File: config.mk
export PLATFORM = asap7
export DESIGN_NAME = fetch_unit
export DESIGN_NICKNAME = d
export VERILOG_FILES = /design/src/rtl/pipe_pkg.sv /design/src/rtl/pc_reg.sv /design/src/rtl/fetch_unit.sv
export SDC_FILE = /design/constraint.sdc
export NUM_CORES = 1
export LEC_CHECK = 0
export ABC_AREA = 1
export BUFFER_PORTS_ARGS = -buffer_cell BUFx2_ASAP7_75t_R
export CAP_MARGIN = 20
export CORE_ASPECT_RATIO = 0.7
export CORE_MARGIN = 1
export CORE_UTILIZATION = 54
export CORNER = BC
export CTS_CLUSTER_SIZE = 8
export DETAILED_ROUTE_END_ITERATION = 8
export PLACE_DENSITY = 0.78
export SYNTH_ARGS = -nofsm -noshare
export SYNTH_HDL_FRONTEND = slang
export SYNTH_HIERARCHICAL = 1
export SYNTH_MINIMUM_KEEP_SIZE = 0
export SYNTH_SLANG_ARGS = --single-unit
File: constraint.sdc
# times in ps, capacitances in fF
create_clock -name clk -period 310 [get_ports clk]
set_input_delay 62 -clock clk [delete_from_list [all_inputs] [get_ports clk]]
set_output_delay 62 -clock clk [all_outputs]
set_load 0.5 [all_outputs]
File: src/rtl/pipe_pkg.sv
// Shared definitions for the fetch stage and its IF/ID pipeline register.
// Contents:
//   fetch_state_e : fetch FSM states (BOOT, RUN, WAIT)
//   pc_sel_e      : next-PC mux select used by pc_reg
//   ifid_t        : IF/ID pipeline word {instr, pc4, valid}
//   PC_STEP       : PC increment per sequential instruction
package pipe_pkg;

    localparam int XLEN    = 32;
    localparam int PC_STEP = 4;

    typedef enum logic [1:0] {
        BOOT = 2'd0,
        RUN  = 2'd1,
        WAIT = 2'd2
    } fetch_state_e;

    typedef enum logic [1:0] {
        PC_SEL_HOLD   = 2'd0,
        PC_SEL_INC    = 2'd1,
        PC_SEL_TARGET = 2'd2
    } pc_sel_e;

    typedef struct packed {
        logic [XLEN-1:0] instr;
        logic [XLEN-1:0] pc4;
        logic            valid;
    } ifid_t;

endpackage

File: src/rtl/pc_reg.sv
// Program counter register with its next-PC mux.
// Ports:
//   clk, rst_n : clock, synchronous active-low reset (loads RESET_PC)
//   sel        : hold / increment by PC_STEP / load target
//   target     : redirect address
//   pc         : current PC
module pc_reg
    import pipe_pkg::*;
#(
    parameter int              ADDR_W   = 32,
    parameter logic [ADDR_W-1:0] RESET_PC = '0
) (
    input  logic              clk,
    input  logic              rst_n,
    input  pc_sel_e           sel,
    input  logic [ADDR_W-1:0] target,
    output logic [ADDR_W-1:0] pc
);

    logic [ADDR_W-1:0] pc_next;

    always_comb begin
        pc_next = pc;
        unique case (sel)
            PC_SEL_INC:    pc_next = pc + ADDR_W'(PC_STEP);  // wraps at 2^ADDR_W
            PC_SEL_TARGET: pc_next = target;
            default:       pc_next = pc;
        endcase
    end

    always_ff @(posedge clk) begin
        if (!rst_n) begin
            pc <= RESET_PC;
        end else begin
            pc <= pc_next;
        end
    end

endmodule

File: src/rtl/fetch_unit.sv
// Instruction-fetch stage: holds the PC, requests instruction memory, and
// registers the IF/ID word consumed by decode. Applies decode's branch
// redirects (PCSelect/BranchDir), honours stalls, counts fetches and flushes.
// Ports:
//   clk, rst_n              : clock, synchronous active-low reset
//   stall                   : hold PC and IF/ID register
//   PCSelect, BranchDir     : redirect request and PC-relative offset from decode
//   imem_req/addr/ready/rdata : instruction memory interface
//   id_instr/id_pc4/id_valid  : IF/ID pipeline word
//   fetch_cnt, flush_cnt    : performance counters (wrap at 2^32)
//   state                   : fetch FSM state, for observation
//
// Memory handshake: a fetch completes in the cycle where imem_req and
// imem_ready are both high; imem_rdata is valid in that same cycle. imem_req
// stays high with imem_addr unchanged until accepted, except that a redirect
// changes the address. Whether an accepted word is captured is decided by
// redirect/stall priority; an uncaptured word is simply re-requested.
module fetch_unit
    import pipe_pkg::*;
#(
    parameter int                ADDR_W   = 32,
    parameter int                INSTR_W  = 32,
    parameter logic [ADDR_W-1:0] RESET_PC = 32'h0000_0000
) (
    input  logic               clk,
    input  logic               rst_n,
    input  logic               stall,
    input  logic               PCSelect,
    input  logic [ADDR_W-1:0]  BranchDir,
    output logic               imem_req,
    output logic [ADDR_W-1:0]  imem_addr,
    input  logic               imem_ready,
    input  logic [INSTR_W-1:0] imem_rdata,
    output logic [INSTR_W-1:0] id_instr,
    output logic [ADDR_W-1:0]  id_pc4,
    output logic               id_valid,
    output logic [31:0]        fetch_cnt,
    output logic [31:0]        flush_cnt,
    output fetch_state_e       state
);

    fetch_state_e      state_q, state_d;
    ifid_t             ifid;
    pc_sel_e           pc_sel;
    logic [ADDR_W-1:0] pc;
    logic [ADDR_W-1:0] target;
    logic              redir;
    logic              accept;

    // A redirect is only meaningful when the word in decode is real; this
    // also makes a repeated PCSelect right after a flush harmless.
    assign redir  = PCSelect & ifid.valid;
    assign target = ifid.pc4 + BranchDir;
    assign accept = imem_req & imem_ready & ~stall & ~redir;

    always_comb begin
        pc_sel = PC_SEL_HOLD;
        if (redir) begin
            pc_sel = PC_SEL_TARGET;
        end else if (accept) begin
            pc_sel = PC_SEL_INC;
        end
    end

    pc_reg #(
        .ADDR_W   (ADDR_W),
        .RESET_PC (RESET_PC)
    ) u_pc_reg (
        .clk    (clk),
        .rst_n  (rst_n),
        .sel    (pc_sel),
        .target (target),
        .pc     (pc)
    );

    always_comb begin
        state_d  = state_q;
        imem_req = 1'b0;
        unique case (state_q)
            BOOT: begin
                state_d = RUN;
            end
            RUN: begin
                imem_req = 1'b1;
                if (!redir && !imem_ready) state_d = WAIT;
            end
            WAIT: begin
                imem_req = 1'b1;
                if (redir || imem_ready) state_d = RUN;
            end
            default: begin
                state_d = BOOT;
            end
        endcase
    end

    always_ff @(posedge clk) begin
        if (!rst_n) begin
            state_q   <= BOOT;
            ifid      <= '0;
            fetch_cnt <= 32'd0;
            flush_cnt <= 32'd0;
        end else begin
            state_q <= state_d;
            if (redir) begin
                // Wrong-path word is dropped; anything returned now is discarded.
                ifid.valid <= 1'b0;
                flush_cnt  <= flush_cnt + 32'd1;
            end else if (!stall) begin
                if (accept) begin
                    ifid.instr <= imem_rdata;
                    ifid.pc4   <= pc + ADDR_W'(PC_STEP);
                    ifid.valid <= 1'b1;
                    fetch_cnt  <= fetch_cnt + 32'd1;
                end else begin
                    ifid.valid <= 1'b0;
                end
            end
        end
    end

    assign imem_addr = pc;
    assign id_instr  = ifid.instr;
    assign id_pc4    = ifid.pc4;
    assign id_valid  = ifid.valid;
    assign state     = state_q;

endmodule

### Word-level counts from Yosys, hierarchy flattened

Cells that the tools add are included.

* add/sub/neg operators: 4
* mux-type cells: 8
* reductions and logical operators: 10
* bitwise gates (word level): 7
* equality and inequality tests: 6

Operators with widths (count)
* $add A32 B1 Y32 const B: 2
* $pmux W32 S2: 1
* $add A32 B3 Y32 const B: 1
* $add A32 B32 Y32: 1
* $mux W2: 3
* $pmux W2 S3: 1
* $and A1 B1 Y1: 4
* $eq A2 B1 Y1 const B: 2
* $eq A2 B2 Y1 const B: 2
* $ne A2 B2 Y1 const B: 2
* $reduce_or A2 Y1: 2
* $mux W1: 3
* $not A1 Y1: 3
* $reduce_and A3 Y1: 1
* $logic_not A1 Y1: 2
* $logic_not A2 Y1: 1
* $reduce_and A2 Y1: 1
* $reduce_bool A2 Y1: 1
* $logic_and A1 B1 Y1: 1
* $logic_or A1 B1 Y1: 1

* logic and storage cells: 42
* output and inout port bits: 164
* register bits after elaboration: 163

### Logic depth before layout (Yosys ltp)

* word-level depth: 10
* gate-level depth with buffers: 15

### By module

Netlist, hierarchy kept.

By module, submodules not included
* fetch_unit: instances 1, cells an instance 1210, area an instance 139.501 um2
* pc_reg: instances 1, cells an instance 327, area an instance 36.465 um2

### Least setup slack after synthesis

OpenSTA, ideal clock, no wires.

* kind: in2reg
* start point: input PCSelect
* end point: register u_pc_reg.pc[25]
* path buffers: 4
* arrival time: 268.3 ps
* data required time: 296.1 ps
* library setup time: 13.9 ps
* path slack: 27.8 ps
* cell stages on the path: 13
* cell sequence: NAND2x2 AND3x4 NAND2x2 INVx4 BUFx12f BUFx3 NOR2x1 BUFx2 INVx1 BUFx4f OA21x2 OAI21x1 AOI21x1

* longest elaborated chain between the ends: 7
* elaborated cells between the ends (all ways): 9
* those cells by class: eq/ne: 2; mux: 3; bitwise: 3; reduce/logical: 1

RTL lines
* start: declaration: RTL line fetch_unit.sv:28 `input logic PCSelect,`
* $and A1 B1 Y1 *: RTL line fetch_unit.sv:52 `assign redir = PCSelect & ifid.valid;`
* $not A1 Y1 (no line) *
* $and A1 B1 Y1 *: RTL line fetch_unit.sv:54 `assign accept = imem_req & imem_ready & ~stall & ~redir;`
* net accept: RTL line fetch_unit.sv:48 `logic accept;`
* $mux W1 *: RTL line fetch_unit.sv:60 `end else if (accept) begin`
* $mux W2 *: RTL line fetch_unit.sv:58 `if (redir) begin`
* $eq A2 B2 Y1 or $eq A2 B1 Y1 (tied branches): RTL line pc_reg.sv:24 `unique case (sel)`
* $pmux W32 S2 or $reduce_bool A2 Y1 (tied branches)
* end signal: assignment: RTL line pc_reg.sv:35 `pc <= pc_next;`
* end: declaration: RTL line pc_reg.sv:17 `output logic [ADDR_W-1:0] pc`

Mark *: on every way through the listed nets, which the timed path passes. The rest lies on a longest branch.
A chain may end at the register's enable or synchronous reset.

### Worst setup path after layout

* start point: register ifid (netlist bit id_valid)
* end point: register fetch_cnt[30]

* longest elaborated chain between the ends: 4

RTL lines
* start: declaration: RTL line fetch_unit.sv:43 `ifid_t ifid;`
* $and A1 B1 Y1 *: RTL line fetch_unit.sv:52
* $not A1 Y1 (no line) *
* $and A1 B1 Y1: RTL line fetch_unit.sv:54
* $reduce_and A3 Y1 (no line) *
* end signal: assignment: RTL line fetch_unit.sv:114 `fetch_cnt <= fetch_cnt + 32'd1;`
* end: declaration: RTL line fetch_unit.sv:37 `output logic [31:0] fetch_cnt,`

Mark *: on every way between the ends. The rest lies on a longest branch, timed or not.

==> flow_results.org <==
** Status
- The flow ran to the end, and the final reports show no timing, DRC or antenna violations.

** Clock tree
- Maximum number of buffers from clock root to sink :: 2
- CTS-repair resized insts :: 0
- Number of clock sinks :: 163
- Post CTS Setup Buffer Count :: 0
- The tree is rooted in a BUFx8.
- TritonCTS clock tree :: built
- After clock tree synthesis, the clock-pin slew on the worst setup and hold paths is 16 ps.
- Counting the buffers created by CTS gives 17.
- CTS H-tree depth :: 4
- Hold repair after CTS inserted 0 buffers.
- Worst skew pair latency :: 64 ps

** Die
- Pin placement for this block handled 233 I/O pins.
- After floorplanning, the core was divided into 55 placement rows.
- Height of the die :: 17.1 um
- The die covers 403 um2.
- After floorplanning, the core was sized to cover 320 um2.
- For this configuration, the core starts out at a cell density of 55.0%.
- From left edge to right edge, the die measures 23.6 um.

** Yosys
- After synthesis the cells add up to 176 um2.
- In this run, synthesis produced a sequential element count of 163.
- Summing the sequential cell areas from Yosys gives 27.0% of the chip area.
- In this run the biggest area consumer among cell types represents 27.0% of the synthesized area.
- The number of nets in the synthesized netlist is 1607.
- In this run the mean area of a mapped cell was 0.114 um2.
- The Yosys step of the flow raised 33 warnings.
- Number of distinct library cells after synthesis :: 40
- Number of cells produced by synthesis :: 1537
- Cell taking the most area after synthesis :: DFFHQNx1
- After synthesis, the cell types taking the most area are DFFHQNx1 (27%), OA21x2 (9.3%), NOR2x1 (7.1%), INVx1 (7.0%), NAND2x1 (7.0%).

** Power and ir drop
- Switching part of the total power :: 29.7%
- Across the VDD grid, the largest voltage drop is 6.12 mV.
- Portion of total power attributed to sequential cells :: 37.0%
- Clk network pwr share :: 44.3%
- Reported leakage power :: 0.134 uW
- The internal portion of the total power is 1620 uW.
- Power density relative to cell area :: 11400 nW/um2
- In this run the power spent charging and discharging nets is 685 uW.
- The share of total power dissipated in combinational logic is 18.7%.

** STA
- After layout, the worst path uses 90.7% of the clock period.
- Timing would allow up to 3550 MHz.
- For the final routed database, the setup TNS stands at 0 ps.
- Finish-stage setup viols :: 0
- Hold timing on the final database bottoms out at a slack of 21.5 ps.
- Minimum clock period after layout :: 281 ps
- Once routing completed, OpenROAD measured the worst setup slack at 28.7 ps.
- Post-route clock skew :: 8.98 ps
- Transition time at the pin with the least slew margin :: 167 ps
- The number of max-slew violations in the final report was 0.
- Worst rel slew slack :: 47.9%
- Setup repair after global routing missed its margin :: false
- Final Hold Viols :: 0

** Critical path
- At the worst endpoint, the required time is 368 ps.
- Longest individual stage delay on the worst path :: 46 ps
- Worst-path cell with the longest stage delay :: DFFHQNx1
- STA puts the critical path data arrival time at 339 ps.
- Of all nets on the critical path, the largest fanout is 77.
- Cell family with the largest share of critical-path delay :: simple AND/OR/NAND/NOR gates
- Together, buffers and inverters on the worst path number 2.
- Cells along the critical path :: INVx4 > NAND2x2 > AND3x4 > NAND2x2 > BUFx6f > NOR2x2 > NAND2x2 > NOR2x2 > NAND3x1 > AND2x2 > NOR2x1
- The worst setup path is captured at a register.
- CP startpoint kind :: register
- The critical path in this run is classified as reg2reg.
- The most numerous cell type found on the critical path is NAND2x2.

** Drt
- Dividing the detail-routed wire length by the instance count gives 2.25 um.
- WL M4 :: 576 um
- Once detail routing completed, the nets flagged for antenna violations numbered 0.
- Router iterations before antenna repair :: 4
- Using the TritonRoute via totals, the vias-per-cell ratio works out to 7.37.
- Iteration-0 DRC Markers :: 280
- For this block, the routed nets add up to 4240 um of wire.
- Total routed wire length on the M2 layer :: 1720 um
- The routed layout has 13900 vias.
- WL M3 :: 1810 um
- In the routed design, unresolved DRC markers number 0.

** Layout
- Layout Area Growth over Synthesis :: 15.4%
- Number of nets in the finished design :: 1830
- Cells fill 63.5% of the core in the end.
- Fill cell instance count of the final layout :: 1715
- In the final layout, the share of cells above drive strength 1 is 37.9%.
- The repair_antennas step left the layout with diodes totalling 0.
- Final non-filler cell total :: 1883

** Run
- Reported max-cap violation count :: 0

** GRT
- Global routing used 12.5% of the available tracks.
- After global routing the overflow that remains totals 0.
- The first global-routing pass estimated 6530 um of wire.
- Largest net degree at the start of global routing :: 78
- Vias in the first global route :: 12600

** Placed design
- Detailed placement finished with a half-perimeter wire length of 3410 um.
- The number of placed instances, taps included, is 1851.
- Routability-driven placement finished with a final weighted congestion of 0.610.
- In this run the tool buffered the top-level ports with 232 buffer cells.
- OpenSTA, run right after detailed placement, puts the worst setup slack at 19.1 ps.

** Hold path
- Hold Crit Class :: in2reg
-- layout by cell type, fill, tap and decap left out, types with 59 or more instances in the layout --
master and count:
OAI21x1 68, AO21x1 59, AND2x2 75, NAND2x1 141
AND3x1 61, BUFx2 232, INVx1 283, OA21x2 160
DFFHQNx1 163, NOR2x1 143, AOI21x1 81
-- routing by layer --
metal,up-vias,GRT usage (%)
M1,5352,-
M2,7359,31.7
M3,996,21.8
M4,173,5.07
M5,4,3.01
M6,2,0.123
M7,-,0
-- worst reg2reg max path, stage by stage, from the launching register on --
cell      delay [ps]
DFFHQNx1          46
INVx4             11
NAND2x2           13
AND3x4            22
NAND2x2           11
BUFx6f            24
NOR2x2            74
NAND2x2           23
NOR2x2            13
NAND3x1           17
AND2x2            17
NOR2x1             8
-- path summary, 6_finish.rpt --
kind / start / to / slack [ps] / cells past startpoint
worst min-delay path: imem_rdata[18] / id_instr[18] / 22 / 3
worst max register to register: id_valid / fetch_cnt[30] / 29 / 11
worst max-delay path: id_valid / fetch_cnt[30] / 29 / 11
worst min register to register: fetch_cnt[15] / fetch_cnt[15] / 40 / 1
-- synthesized netlist by cell type --
cell type  count
AO22x1        23
XNOR2x1        2
OR2x2          9
OA21x2       160
BUFx12f        1
OA22x2         1
AOI21x1       81
NOR3x2         1
INVx1        283
NOR2x1       143
DFFHQNx1     163
BUFx2         35
NAND2x1      141
BUFx4f         1
OR3x1          4
AND4x1        17
AND3x2         1
NOR3x1        12
AND5x1         1
FAx1           1
NAND3x2        2
INVx4          2
AOI211x1       6
OR5x1          1
AO21x1        59
AND2x2        75
XNOR2x2       31
AOI221x1       1
NAND2x2       18
XOR2x2        46
OR4x1          6
AND3x1        61
NOR2x2        17
NAND3x1       28
OAI21x1       68
AND3x4         2
MAJx2          7
INVx2          9
BUFx3          5
OA211x2       13
-- per-stage QoR --
stage	total power [uW]	cell area, um2
6_report	2310	203
3_3_place_gp	1300	194
4_1_cts	2310	203
2_1_floorplan	1210	176
3_5_place_dp	1310	194
5_1_grt	2350	203
-- power groups by stage --
stage | sequential (uW) | combinational, uW | clock (uW)
after global placement | 879 | 424 | 0
final | 855 | 431 | 1020
after floorplan | 877 | 336 | 0
after detailed placement | 879 | 427 | 0
after CTS | 855 | 429 | 1020
after global routing | 856 | 448 | 1050
-- cell families (layout without fill, tap and decap cells) --
kind of cell | after synthesis | in the layout | synth area share [%]
AND/OR/NAND/NOR | 539 | 539 | 30.3
flip-flops | 163 | 163 | 27.0
adder cells (fa/ha/maj) | 8 | 8 | 0.638
XOR/XNOR | 79 | 79 | 7.22
buffers and inverters | 336 | 572 | 9.35
AO/OA/AOI/OAI | 412 | 412 | 25.5
-- layout make-up --
type | count | area [um2] | share of cell area (%)
inverter | 294 | 13.1 | 6.44
clock buffer | 18 | 5.74 | 2.83
tap | 110 | 3.21 | 1.58
timing repair buffer | 246 | 18.6 | 9.16
multi-input combinational | 1038 | 112 | 55.1
clock inverter | 14 | 2.96 | 1.46
sequential | 163 | 47.5 | 23.4
Power figures use the tool's default switching activity.
